===== src/rtl/mem_port_arbiter_pkg.sv =====
// Shared types and constants for the memory-port arbiter.
// Package name is mem_arb_pkg; imported by mem_port_arbiter.
package mem_arb_pkg;

  // Ownership state of the shared memory port
  typedef enum logic [1:0] {
    IDLE  = 2'd0,
    GNT_I = 2'd1,
    GNT_D = 2'd2
  } arb_state_e;

  // mem_sel encodings: which requester currently owns the port
  localparam logic SEL_I = 1'b0;
  localparam logic SEL_D = 1'b1;

endpackage


===== src/rtl/Nbit_Mux.sv =====
// Generic n-bit 2:1 multiplexer used for address steering.
module Nbit_Mux #(
  parameter int n = 32
) (
  input  logic         sel,
  input  logic [n-1:0] in0,
  input  logic [n-1:0] in1,
  output logic [n-1:0] out
);

  assign out = sel ? in1 : in0;

endmodule


===== src/rtl/mem_port_arbiter.sv =====
// Two-requester arbiter/sequencer for the single shared memory port.
// Fetch (I) and load/store (D) requesters; D wins out of IDLE, and the
// requester just served is skipped in its completion cycle so that the
// two alternate under contention with no bubble between grants.
// Optional build macro ARB_TIMEOUT_EN adds a grant wait-timeout that
// pulses arb_err and abandons the access; without it arb_err is 0 and a
// grant waits for mem_ready indefinitely.
module mem_port_arbiter
  import mem_arb_pkg::*;
#(
  parameter int ADDR_W  = 32,
  parameter int DATA_W  = 32,
  parameter int TIMEOUT = 16
) (
  input  logic              clk,
  input  logic              rst_n,
  input  logic              i_req,
  input  logic [ADDR_W-1:0] i_addr,
  output logic              i_ready,
  output logic [DATA_W-1:0] i_rdata,
  input  logic              d_req,
  input  logic              d_we,
  input  logic [ADDR_W-1:0] d_addr,
  input  logic [DATA_W-1:0] d_wdata,
  output logic              d_ready,
  output logic [DATA_W-1:0] d_rdata,
  output logic              mem_req,
  output logic              mem_sel,
  output logic [ADDR_W-1:0] mem_addr,
  output logic              mem_we,
  output logic [DATA_W-1:0] mem_wdata,
  input  logic              mem_ready,
  input  logic [DATA_W-1:0] mem_rdata,
  output logic              arb_err
);

  arb_state_e        state;
  arb_state_e        state_nxt;
  logic              sel_q;
  logic              granted;
  logic              timeout;
  logic [ADDR_W-1:0] addr_mux;

  assign granted = (state != IDLE);

`ifdef ARB_TIMEOUT_EN
  localparam int CNT_W = (TIMEOUT > 1) ? $clog2(TIMEOUT) : 1;

  logic [CNT_W-1:0] wait_cnt;

  // Wait counter: restarts whenever the grant changes, counts stalled grant cycles
  always_ff @(posedge clk or negedge rst_n) begin
    if (!rst_n) begin
      wait_cnt <= '0;
    end else if (state_nxt != state) begin
      wait_cnt <= '0;
    end else if (granted && !mem_ready) begin
      wait_cnt <= wait_cnt + 1'b1;
    end
  end

  assign timeout = granted && !mem_ready && (wait_cnt == CNT_W'(TIMEOUT - 1));
`else
  assign timeout = 1'b0;
`endif

  // Next-state: D priority from IDLE, hand over to the other requester on completion
  always_comb begin
    state_nxt = state;
    case (state)
      IDLE: begin
        if (d_req)      state_nxt = GNT_D;
        else if (i_req) state_nxt = GNT_I;
      end
      GNT_I: begin
        if (timeout)        state_nxt = IDLE;
        else if (mem_ready) state_nxt = d_req ? GNT_D : IDLE;
      end
      GNT_D: begin
        if (timeout)        state_nxt = IDLE;
        else if (mem_ready) state_nxt = i_req ? GNT_I : IDLE;
      end
      default: state_nxt = IDLE;
    endcase
  end

  // State register; reset abandons any in-flight access
  always_ff @(posedge clk or negedge rst_n) begin
    if (!rst_n) state <= IDLE;
    else        state <= state_nxt;
  end

  // Select register: only moves when a new grant is taken, holds through IDLE
  always_ff @(posedge clk or negedge rst_n) begin
    if (!rst_n)                  sel_q <= SEL_I;
    else if (state_nxt == GNT_I) sel_q <= SEL_I;
    else if (state_nxt == GNT_D) sel_q <= SEL_D;
  end

  Nbit_Mux #(
    .n (ADDR_W)
  ) u_addr_mux (
    .sel (sel_q),
    .in0 (i_addr),
    .in1 (d_addr),
    .out (addr_mux)
  );

  // Memory-side outputs are zeroed while no one owns the port
  assign mem_req   = granted;
  assign mem_sel   = sel_q;
  assign mem_addr  = granted ? addr_mux : '0;
  assign mem_we    = (state == GNT_D) && d_we;
  assign mem_wdata = granted ? d_wdata : '0;

  // Completion pulses; a timed-out grant never has mem_ready, so no pulse
  assign i_ready = (state == GNT_I) && mem_ready;
  assign d_ready = (state == GNT_D) && mem_ready;
  assign i_rdata = mem_rdata;
  assign d_rdata = mem_rdata;
  assign arb_err = timeout;

endmodule


===== config.mk =====
export PLATFORM = ihp-sg13g2
export DESIGN_NAME = mem_port_arbiter
export DESIGN_NICKNAME = d
export VERILOG_FILES = /design/src/rtl/mem_port_arbiter_pkg.sv /design/src/rtl/Nbit_Mux.sv /design/src/rtl/mem_port_arbiter.sv
export SDC_FILE = /design/constraint.sdc
export NUM_CORES = 1
export LEC_CHECK = 0
export ABC_AREA = 1
export BUFFER_PORTS_ARGS = -buffer_cell sg13g2_buf_2
export CAP_MARGIN = 20
export CELL_PAD_IN_SITES_DETAIL_PLACEMENT = 1
export CELL_PAD_IN_SITES_GLOBAL_PLACEMENT = 1
export CORE_ASPECT_RATIO = 0.6
export CORE_UTILIZATION = 17
export CTS_CLUSTER_DIAMETER = 100
export DETAILED_ROUTE_END_ITERATION = 8
export PLACE_DENSITY = 0.81
export SLEW_MARGIN = 25
export SYNTH_ARGS = -nofsm -noshare
export SYNTH_HDL_FRONTEND = slang
export SYNTH_HIERARCHICAL = 1
export SYNTH_SLANG_ARGS = --single-unit

===== constraint.sdc =====
create_clock -name clk -period 0.8 [get_ports clk]
set_clock_uncertainty 0.15 [all_clocks]
set_input_delay 0.16 -clock clk [delete_from_list [all_inputs] [get_ports clk]]
set_output_delay 0.16 -clock clk [all_outputs]
set_load 0.05 [all_outputs]

==> results of run 1 <==
## worst max-delay path: cells and delay by family, from the launching register on
family,cells,cell delay (ns)
buffers and inverters,4,0.39
DFF,1,0.18
and+or+nand+nor,2,0.15
## layer usage
metal	routed length [um]	track usage [%]	part of all wire, %	up-vias
Metal3	4146	7.522	35	17
Metal4	53	0.05099	0.45	0
Metal1	-	-	-	1001
Metal5	0	0	0	-
Metal2	7613	16.11	64	836
## cell usage after synthesis
library cell   n
nand2_1       40
dfrbpq_1       3
nand3b_1       1
buf_16         4
inv_1          3
nand3_1        2
inv_16         1
nand2b_1       1
nor3_1         1
buf_1         65
and3_1         1
inv_2          2
a21oi_1        1
nor2b_1       65
tielo          1
buf_2          1
nor2_2         1
nand2_2       61
nor2_1         1
buf_8          9
## power breakdown
| group | switching (W) | internal [W] |
|---|---|---|
| logic | 0.00418 | 0.00479 |
| clock network | 0.0000721 | 0.000278 |
| registers | 0.0000436 | 0.000290 |
## stage by stage
stage	power [W]	instance area, um2	hold WS [ns]	util [%]
global route	0.01011	5868	0.07736	38.05
floorplan	0.005789	3250	0.1071	-
finish	0.009658	5868	0.07595	38.05
detailed placement	0.006514	4240	0.1703	27.49
global placement	0.006401	4240	0.1703	27.49
CTS	0.009296	5650	0.07530	36.64
## area by class of cell
cell class / count / area, um2 / area share [%]
repair buffers: 215 / 3547 / 60.45
multi-input cells: 175 / 2003 / 34.14
flip-flops and latches: 3 / 152.4 / 2.597
inverters: 6 / 81.65 / 1.391
clock buffers: 3 / 70.76 / 1.206
tie cells: 1 / 7.258 / 0.1237
clock inverters: 1 / 5.443 / 0.09276
## worst max path at each step
stage	slack (ns)	from	cells after the start	end
2_1_floorplan	-0.28	mem_sel	5	mem_addr[0]
3_3_place_gp	-0.26	mem_sel	6	mem_addr[9]
3_5_place_dp	-0.29	mem_sel	6	mem_addr[30]
4_1_cts	-0.36	mem_sel	7	mem_addr[25]
5_1_grt	-0.41	state[0]	6	mem_wdata[10]
6_report	-0.36	state[0]	6	mem_wdata[10]
## what timing repair did
| item | in CTS | in global routing |
|---|---|---|
| gates resized for setup | 168 | 23 |
| pin swaps | 3 | 4 |
| setup buffers | 5 | 14 |
| setup endpoints to repair | 72 | 72 |
| endpoints found under the hold margin | 0 | 0 |
## cells in the final DEF (no fill, tap or decap)
master and instances:
nand2b_1 1, nand2_1 4, buf_16 10, inv_4 1
buf_8 87, nor2_2 1, inv_8 1, inv_2 1
inv_16 1, inv_1 3, nor2b_2 64, buf_4 5
and3_1 1, nor3_2 1, nor2_1 1, buf_1 7
nor2b_1 1, nand3b_1 1, dfrbpq_2 3, tielo 1
nand2_2 97, a21oi_1 1, buf_2 109, nand3_1 2
## registers in the layout (all words and copies together) (netlist names)
name     count
mem_sel      1
state        2
## cells by family after synthesis
group,count (synthesis),share of synthesized area [%]
other,1,0.2661
buffers and inverters,85,34.46
flip-flops,3,5.389
AO/OA/AOI/OAI,1,0.3327
AND/OR/NAND/NOR,174,59.55
==> metrics.md, run 1 <==
| Metric | Value |
|---|---|
| Crit Path Class | `register to output port` |
| Share of cells above drive strength 1 | `94.31%` |
| Num CTS Buffers | `3` |
| Worst slew margin | `between 90% and 100%` |
| Yosys cell types | `20` |
| Reg clk slew, reported paths | `0.02 ns` |
| Final WS setup | `-0.3624 ns` |
| Share of the yosys chip area belonging to registers | `5.389%` |
| Hpwl dp | `9975 um` |
| H-tree depth | `1` |
| Die ar. | `0.02642 mm2` |
| CP arrival | `0.85 ns` |
| Die width | `198.5 um` |
| Synth Register Bits | `3` |
| Avg WL per Cell | `29.24 um` |
| FP Rows | `25` |
| DRC | `0` |
| Non-filler cells, final | `404` |
| Critical path's largest stage delay | `0.18 ns` |
| Cells after Synth | `264` |
| Final GP Congestion | `0.5379` |
| Fillers | `approximately 1,100` |
| Synth warn | `4` |
| Peak VDD IR | `approximately 20 mV` |
| Nature of the critical path endpoint | `output port` |
| Pins over their fanout limit | `0` |
| Most area-hungry cell type in the Yosys netlist | `nand2_2` |
| CTS hold repair buffers | `0` |
| Reg2reg setup slack | `-0.19 ns` |
| Final Hold Viols | `0` |
| Initial DRC Count | `71` |
| Required time of the critical path | `0.49 ns` |
| PwrDens | `between 1500 and 2000 mW/mm2` |
| Initial core utilization | `about 18%` |
| Depth of the worst register-to-register path | `8` |
| Via-per-instance ratio | `between 4 and 5` |
| Pleak | `648.6 nW` |
| CP max stage cell | `dfrbpq_2` |
| Hold Crit Class | `input port to asynchronous set/reset pin` |
| Status | `finished, violations left` |
| Max Buffers Root-to-Sink | `2` |
| Syn avg cell area | `10.33 um2` |
| CTS root buf | `buf_8` |
| Diode count | `0` |
| Gr ovfl total | `0` |
| Total number of vias | `between 1,500 and 2,000` |
| Max-cap violations | `0` |
| I/O Pins | `268` |
| Startpoint types | `register` |
| Core area | `0.01542 mm2` |
| R2r startpoint | `state[0]` |
| Setup violators final | `71` |
| CP max FO | `7` |
| Top cell by count, worst path | `buf_8` |
| Synth Net Count | `398` |
| Largest net degree at the start of global routing | `9` |
| RSZ-0062 raised after global routing | `yes` |
| Initial antenna violation count | `0` |
| Die Y-Extent | `133.1 um` |
| Drt pass-1 iters | `4` |
| GRT Total Usage | `5.668%` |
| Worst path cell trace | `nor2_2, buf_8, buf_2, buf_8, nor2b_2, buf_8` |
| Fin nets | `539` |
| Top-area cell type share of the netlist area | `24.35%` |
| CTS Sinks | `3` |
| R2r endpoint | `mem_sel` |
| Failing checks | `negative setup slack` |
| Worst Tran Pin Value | `0.1285 ns` |
| Clock latency on the worst-skew pair | `about 0.12 ns` |
| Well Taps | `0` |
| Final Max Slew Viols | `0` |
| Detailed Route WL | `11,810 um` |
| Mapped Area | `about 0.0027 mm2` |
| Vias in the first global route | `~2,100` |
| Synth area leaders | `nand2_2 (24%), nor2b_1 (22%), buf_1 (17%)` |
| I/O Buffers | `170` |
| Area grow syn2layout | `115.2%` |
| Crit share post-route | `145.3%` |
| Setup_tns | `-21.62 ns` |
| DP Worst Slack | `-0.2869 ns` |
| Antenna-violating nets left | `0` |
| Inst Count DP | `about 390` |
| First-pass GRT wire length | `between 15,000 and 20,000 um` |
| Fin crit period | `1.162 ns` |
| CTS tree | `done` |
| F_max | `860.3 MHz` |
No activity file was read; power rests on OpenSTA's default activity.
==> inputs of run 2 (changes only) <==
==> constraint.sdc (replaced) <==
create_clock -name clk -period 0.8 [get_ports clk]
set_clock_uncertainty 0.15 [all_clocks]
set_input_delay 0.08 -clock clk [delete_from_list [all_inputs] [get_ports clk]]
set_output_delay 0.08 -clock clk [all_outputs]
set_load 0.05 [all_outputs]
==> run 2 against run 1 <==
Critical path depth up 1. Maximum frequency grew 8.2%. The flow still finishes with violations (negative setup slack). Clock power about the same. Utilization is 2.2 points higher. Flip-flop and latch count did not move. Largest power group unchanged. Worst hold slack got worse by 0.066 ns. First-iteration DRC count rose by 38%. Highest routed layer unchanged. Sequential power down 3%. Final cell count rose by 1.7%. Sequential share of layout area shrank 0.14 points. Routed wire length is 8.9% higher.
==> metrics.md, run 2 (synthesis gave the netlist of run 1 again) <==
| Metric | Value |
|---|---|
| Status | `finished, violations left (unchanged)` |
| Failing checks | `negative setup slack (unchanged)` |
| Startpoint types | `register (unchanged)` |
| Fin nets | `546 (was 539)` |
| Most frequent cells in the layout | `buf_2 (109), nand2_2 (97), buf_8 (91), nor2b_2 (64), buf_16 (16) (was buf_2 (109), nand2_2 (97), buf_8 (87), nor2b_2 (64), buf_16 (10))` |
| Initial antenna violation count | `0 (unchanged)` |
| Well Taps | `0 (unchanged)` |
| Die width | `198.5 um (unchanged)` |
| Crit share post-route | `134.3% (was 145.3%)` |
| Setup crit start | `mem_sel (was state[0])` |
| DP Worst Slack | `-0.1956 ns (was -0.2869 ns)` |
| Final Max Slew Viols | `0 (unchanged)` |
| CP Buf/Inv Count | `4 (unchanged)` |
| Hpwl dp | `10,180 um (was 9975 um)` |
| Final Hold Viols | `0 (unchanged)` |
| Pleak | `639.3 nW (was 648.6 nW)` |
| Max-cap violations | `0 (unchanged)` |
| Fillers | `1,083 (was 1,111)` |
| DRC | `0 (unchanged)` |
| Final GP Congestion | `0.5553 (was 0.5379)` |
| Nature of the critical path endpoint | `output port (unchanged)` |
| Fin crit period | `1.075 ns (was 1.162 ns)` |
| Die ar. | `0.02642 mm2 (unchanged)` |
| Drt pass-1 iters | `4 (unchanged)` |
| CTS Sinks | `3 (unchanged)` |
| CP arrival | `0.84 ns (was 0.85 ns)` |
| Setup violators final | `72 (was 71)` |
| Pins over their fanout limit | `0 (unchanged)` |
| Worst path depth | `7 (was 6)` |
| Hold_sp | `mem_rdata[8]` |
| Inst Count DP | `387 (was 388)` |
| Via-per-instance ratio | `4.723 (was 4.589)` |
| Post-DP Area | `0.004413 mm2 (was 0.004240 mm2)` |
| Antenna-violating nets left | `0 (unchanged)` |
| Num CTS Buffers | `3 (unchanged)` |
| Reg clk slew, reported paths | `0.02 ns (about the same)` |
| Biggest register | `state (unchanged)` |
| Finished Cell Area | `0.006202 mm2 (was 0.005868 mm2)` |
| Critical path's largest stage delay | `0.20 ns (was 0.18 ns)` |
| RSZ-0062 raised after global routing | `yes (unchanged)` |
| GRT Total Usage | `6.125% (was 5.668%)` |
| R2r startpoint | `state[0] (unchanged)` |
| Detailed Route WL | `12,860 um (was 11,810 um)` |
| CP max stage cell | `dfrbpq_2 (unchanged)` |
| Final WS setup | `-0.2745 ns (was -0.3624 ns)` |
| CTS tree | `done (unchanged)` |
| F_max | `930.6 MHz (was 860.3 MHz)` |
| Max reg flops | `2 (unchanged)` |
| Hold Crit Class | `input port to output port (was input port to asynchronous set/reset pin)` |
| Worst hold path depth | `0` |
| PwrDens | `1669 mW/mm2 (was 1646 mW/mm2)` |
| Gr ovfl total | `0 (unchanged)` |
| Max Buffers Root-to-Sink | `2 (unchanged)` |
| Vias in the first global route | `2,219 (was 2,109)` |
| CP max FO | `8 (was 7)` |
| H-tree depth | `1 (unchanged)` |
| FP Rows | `25 (unchanged)` |
| I/O Buffers | `170 (unchanged)` |
| First-pass GRT wire length | `18,120 um (was 16,780 um)` |
| Total number of vias | `1,941 (was 1,854)` |
| Largest net degree at the start of global routing | `9 (unchanged)` |
| Crit-path leading delay family | `buffers and inverters (unchanged)` |
| Worst path cell trace | `buf_8, inv_16, buf_16, nand2_2, nand2_2, nor2b_2, buf_8 (was nor2_2, buf_8, buf_2, buf_8, nor2b_2, buf_8)` |
| Crit Path Class | `register to output port (unchanged)` |
| I/O Pins | `268 (unchanged)` |
| Worst slew margin | `95.67% (was 94.87%)` |
| Clock latency on the worst-skew pair | `0.12 ns (about the same)` |
| Area grow syn2layout | `127.4% (was 115.2%)` |
| Initial core utilization | `17.68% (unchanged)` |
| Final core occ | `40.21% (was 38.05%)` |
| Peak VDD IR | `17.65 mV (was 20.62 mV)` |
| Depth of the worst register-to-register path | `9 (was 8)` |
| Non-filler cells, final | `411 (was 404)` |
| CTS root buf | `buf_8 (unchanged)` |
| Core area | `0.01542 mm2 (unchanged)` |
| Initial DRC Count | `98 (was 71)` |
| Leading cell type in the layout, fill and taps excluded | `buf_2 (unchanged)` |
| Share of cells above drive strength 1 | `94.40% (was 94.31%)` |
| Avg WL per Cell | `31.29 um (was 29.24 um)` |
| Die Y-Extent | `133.1 um (unchanged)` |
| Diode count | `0 (unchanged)` |
| Required time of the critical path | `0.57 ns (was 0.49 ns)` |
| Worst Tran Pin Value | `0.1085 ns (was 0.1285 ns)` |
[run 2: changes by cell type in the layout (fill, tap and decap cells not counted), sizes merged]
cell         change
buf              +6
dlygate4sd3      +1
[run 2: what timing repair did]
| item | CTS | global route |
|---|---|---|
| pin swaps | 3 | 4 |
| cloned | 0 | 0 |
| setup buffers | 16 | 7 |
| endpoints found under the hold margin | 4 | 0 |
| resized for setup | 174 | 24 |
| hold buffers | 1 | 0 |
| setup endpoints to repair | 71 | 72 |
[run 2: where the power goes]
part           internal [W]  switching [W]  total [W]
clock              0.000278      0.0000717   0.000350
combinational       0.00530        0.00438    0.00968
sequential         0.000289      0.0000348   0.000324
total               0.00586        0.00449     0.0103
[run 2: worst register-to-register path, stage by stage (launching register included)]
cell      delay (ns)
dfrbpq_2        0.18
buf_2           0.08
buf_8           0.08
inv_8           0.02
nand3_1         0.10
buf_1           0.11
nand2_2         0.04
nand2_2         0.05
nand2_2         0.04
nor2_2          0.03
[run 2: cell type report]
type / instances / area [um2] / area share, %
clock inverters: 1 / 5.443 / 0.08777
tie cells: 1 / 7.258 / 0.1170
repair buffers: 222 / 3865 / 62.32
inverters: 6 / 88.91 / 1.434
clock buffers: 3 / 70.76 / 1.141
flip-flops and latches: 3 / 152.4 / 2.458
multi-input cells: 175 / 2012 / 32.45
[run 2: worst paths after layout]
check | slack (ns) | end
max | -0.27 | mem_addr[24]
min | 0.01 | i_rdata[8]
max reg2reg | -0.20 | mem_sel
min reg2reg | 0.29 | state[1]
max in group asynchronous | 0.09 | state[0]
min in group asynchronous | 0.39 | state[1]
[run 2: metal layers]
metal   routed length (um)  share of wire, %  global-route usage, %  up-vias
Metal1                   -                 -                      -     1013
Metal3                4650                36                  8.282       20
Metal5                   0                 0                      0        -
Metal4                 122              0.95                 0.1700        0
Metal2                8087                63                  17.10      908
[run 2: per-stage QoR]
step                      setup TNS [ns]  hold WS (ns)  total power [W]
after floorplan                   -8.122       0.02711         0.005771
after global placement            -8.644       0.01027         0.006833
after detailed placement          -9.220       0.01027         0.006992
after CTS                         -15.78     -0.002593         0.009946
after global routing              -19.05       0.01048          0.01080
final                             -15.77       0.01005          0.01035
==> inputs of run 3 (changes only) <==
--- a/config.mk
+++ b/config.mk
@@ -12,6 +12,7 @@
 export CELL_PAD_IN_SITES_GLOBAL_PLACEMENT = 1
 export CORE_ASPECT_RATIO = 0.6
 export CORE_UTILIZATION = 17
+export CTS_BUF_LIST = sg13g2_buf_16
 export CTS_CLUSTER_DIAMETER = 100
 export DETAILED_ROUTE_END_ITERATION = 8
 export PLACE_DENSITY = 0.81
==> run 3 against run 2 <==
The flow still finishes with violations (negative setup slack). Maximum frequency increased by 1.3%. Die area unchanged. Non-clock buffer count increased by 2. Total power increased by 2.9%. Critical path depth unchanged. Worst setup slack improved by 0.014 ns. Clock-buffer cell count unchanged. Sequential share of layout area about the same. Combinational power about the same. Final cell count increased by 0.49%. Critical endpoint is now mem_addr[5]. Clock power increased by 87%. Register-to-register slack improved by 0.04 ns.
==> metrics.md, run 3 (synthesis gave the netlist of run 1 again) <==
| Metric | Value |
|---|---|
| Depth of the worst register-to-register path | `9 (unchanged)` |
| CTS Sinks | `3 (unchanged)` |
| Hold Crit Class | `input port to output port (unchanged)` |
| Multi-input gate area | `0.002016 mm2 (was 0.002012 mm2)` |
| Hold Path End | `i_rdata[8] (unchanged)` |
| RSZ-0062 raised after global routing | `yes (unchanged)` |
| Required time of the critical path | `0.57 ns (about the same)` |
| Worst Tran Pin Value | `0.1059 ns (was 0.1085 ns)` |
| Critical path's largest stage delay | `0.20 ns (about the same)` |
| R2r endpoint | `mem_sel (unchanged)` |
| Final Hold Viols | `0 (unchanged)` |
| F_max | `942.5 MHz (was 930.6 MHz)` |
| Initial DRC Count | `96 (was 98)` |
| Pleak | `633.8 nW (was 639.3 nW)` |
| Core area | `0.01542 mm2 (unchanged)` |
| Setup violators final | `72 (unchanged)` |
| Max Buffers Root-to-Sink | `2 (unchanged)` |
| Startpoint types | `register (unchanged)` |
| CP max stage cell | `dfrbpq_2 (unchanged)` |
| Fin nets | `548 (was 546)` |
| Final core occ | `40.75% (was 40.21%)` |
| Num CTS Buffers | `3 (unchanged)` |
| I/O Buffers | `170 (unchanged)` |
| Largest net degree at the start of global routing | `9 (unchanged)` |
| Status | `finished, violations left (unchanged)` |
| Worst hold path depth | `0 (unchanged)` |
| Final WS setup | `-0.2610 ns (was -0.2745 ns)` |
| I/O Pins | `268 (unchanged)` |
| CP arrival | `0.83 ns (was 0.84 ns)` |
| Detailed Route WL | `12,700 um (was 12,860 um)` |
| Most frequent cells in the layout | `buf_2 (109), nand2_2 (97), buf_8 (88), nor2b_2 (65), buf_16 (19) (was buf_2 (109), nand2_2 (97), buf_8 (91), nor2b_2 (64), buf_16 (16))` |
| Peak VDD IR | `18.99 mV (was 17.65 mV)` |
| Pins over their fanout limit | `0 (unchanged)` |
| Gr ovfl total | `0 (unchanged)` |
| CP max FO | `8 (unchanged)` |
| Final GP Congestion | `0.5553 (unchanged)` |
| Diode count | `0 (unchanged)` |
| FP Rows | `25 (unchanged)` |
| Drt pass-1 iters | `4 (unchanged)` |
| Via-per-instance ratio | `4.688 (was 4.723)` |
| Biggest register | `state (unchanged)` |
| First-pass GRT wire length | `18,040 um (was 18,120 um)` |
| Crit Path Class | `register to output port (unchanged)` |
| Initial antenna violation count | `0 (unchanged)` |
| Failing checks | `negative setup slack (unchanged)` |
| Max-cap violations | `0 (unchanged)` |
| Leading cell type in the layout, fill and taps excluded | `buf_2 (unchanged)` |
| Antenna-violating nets left | `0 (unchanged)` |
| Die ar. | `0.02642 mm2 (unchanged)` |
| Total number of vias | `1,936 (was 1,941)` |
| Worst slew margin | `95.78% (was 95.67%)` |
| Share of cells above drive strength 1 | `94.19% (was 94.40%)` |
| Reg clk slew, reported paths | `0.02 ns (about the same)` |
| H-tree depth | `1 (unchanged)` |
| Max reg flops | `2 (unchanged)` |
| Non-filler cells, final | `413 (was 411)` |
| Setup crit start | `mem_sel (unchanged)` |
| Fillers | `1,089 (was 1,083)` |
| Die width | `198.5 um (unchanged)` |
| Reg2reg setup slack | `-0.16 ns (was -0.20 ns)` |
| CTS tree | `done (unchanged)` |
| Die Y-Extent | `133.1 um (unchanged)` |
| Area grow syn2layout | `130.5% (was 127.4%)` |
| Well Taps | `0 (unchanged)` |
| Worst path cell trace | `buf_8, inv_16, buf_16, nand2_2, nand2_2, nor2b_2, buf_8 (unchanged)` |
| Inst Count DP | `387 (unchanged)` |
| Hpwl dp | `10,180 um (unchanged)` |
| Final Max Slew Viols | `0 (unchanged)` |
| R2r startpoint | `state[0] (unchanged)` |
| Crit share post-route | `132.6% (was 134.3%)` |
| DRC | `0 (unchanged)` |
| Hold_sp | `mem_rdata[8] (unchanged)` |
| CTS root buf | `buf_16 (was buf_8)` |
| GRT Total Usage | `6.088% (was 6.125%)` |
| Clock latency on the worst-skew pair | `0.12 ns (about the same)` |
| Sequential Area | `152.4 um2 (unchanged)` |
| Nature of the critical path endpoint | `output port (unchanged)` |
| PwrDens | `1694 mW/mm2 (was 1669 mW/mm2)` |
| Fin crit period | `1.061 ns (was 1.075 ns)` |
| Avg WL per Cell | `30.74 um (was 31.29 um)` |
| Vias in the first global route | `2,216 (was 2,219)` |
| Initial core utilization | `17.68% (unchanged)` |
## run 3: cell count changes in the layout (fill, tap and decap cells not counted)
cell     change
buf_1        +2
buf_16       +3
buf_8        -3
nor2b_1      -1
nor2b_2      +1
## run 3: through the flow
stage / total power (W) / instance area, um2 / setup TNS [ns] / setup WS [ns] / hold WS (ns)
2_1_floorplan: 0.005771 / 3239 / -8.122 / -0.2005 / 0.02711
3_3_place_gp: 0.006833 / 4413 / -8.644 / -0.1618 / 0.01027
3_5_place_dp: 0.006992 / 4413 / -9.220 / -0.1956 / 0.01027
4_1_cts: 0.01028 / 6084 / -15.61 / -0.2738 / -0.003024
5_1_grt: 0.01111 / 6285 / -18.65 / -0.3226 / 0.01048
6_report: 0.01065 / 6285 / -15.28 / -0.2610 / 0.01005
## run 3: what timing repair did
action	4_1_cts	5_1_grt
setup buffers	17	7
setup endpoints to repair	71	72
pin swaps	4	6
gates resized for setup	176	23
hold buffers	1	0
endpoints found under the hold margin	4	0
## run 3: critical path: cells and delay by family (launching register included)
| kind | cells | cell delay (ns) |
|---|---|---|
| and+or+nand+nor | 3 | 0.21 |
| buffers and inverters | 4 | 0.31 |
| DFF | 1 | 0.20 |
## run 3: routing by layer
layer / wire, um / up-vias / GRT usage [%]
Metal5: 0 / - / 0
Metal4: 77 / 0 / 0.1700
Metal3: 4617 / 10 / 8.256
Metal2: 8001 / 908 / 16.96
Metal1: - / 1018 / -
## run 3: worst max path at each step
stage              endpoint  slack (ns)  cells after the start
2_1_floorplan   mem_addr[0]       -0.20                      5
3_3_place_gp    mem_addr[2]       -0.16                      5
3_5_place_dp   mem_addr[24]       -0.20                      5
4_1_cts         mem_addr[4]       -0.27                      7
5_1_grt         mem_addr[5]       -0.32                      6
6_report        mem_addr[5]       -0.26                      7
## run 3: area by class of cell
type                    count  share of cell area [%]
inverters                   6                   1.415
flip-flops and latches      3                   2.425
clock buffers               3                   2.165
clock inverters             1                 0.08661
tie cells                   1                  0.1155
repair buffers            224                   61.72
multi-input cells         175                   32.07
## run 3: where the power goes
group	switching, W	internal [W]
clock network	0.000106	0.000547
logic	0.00436	0.00531
registers	0.0000333	0.000289
total	0.00450	0.00614
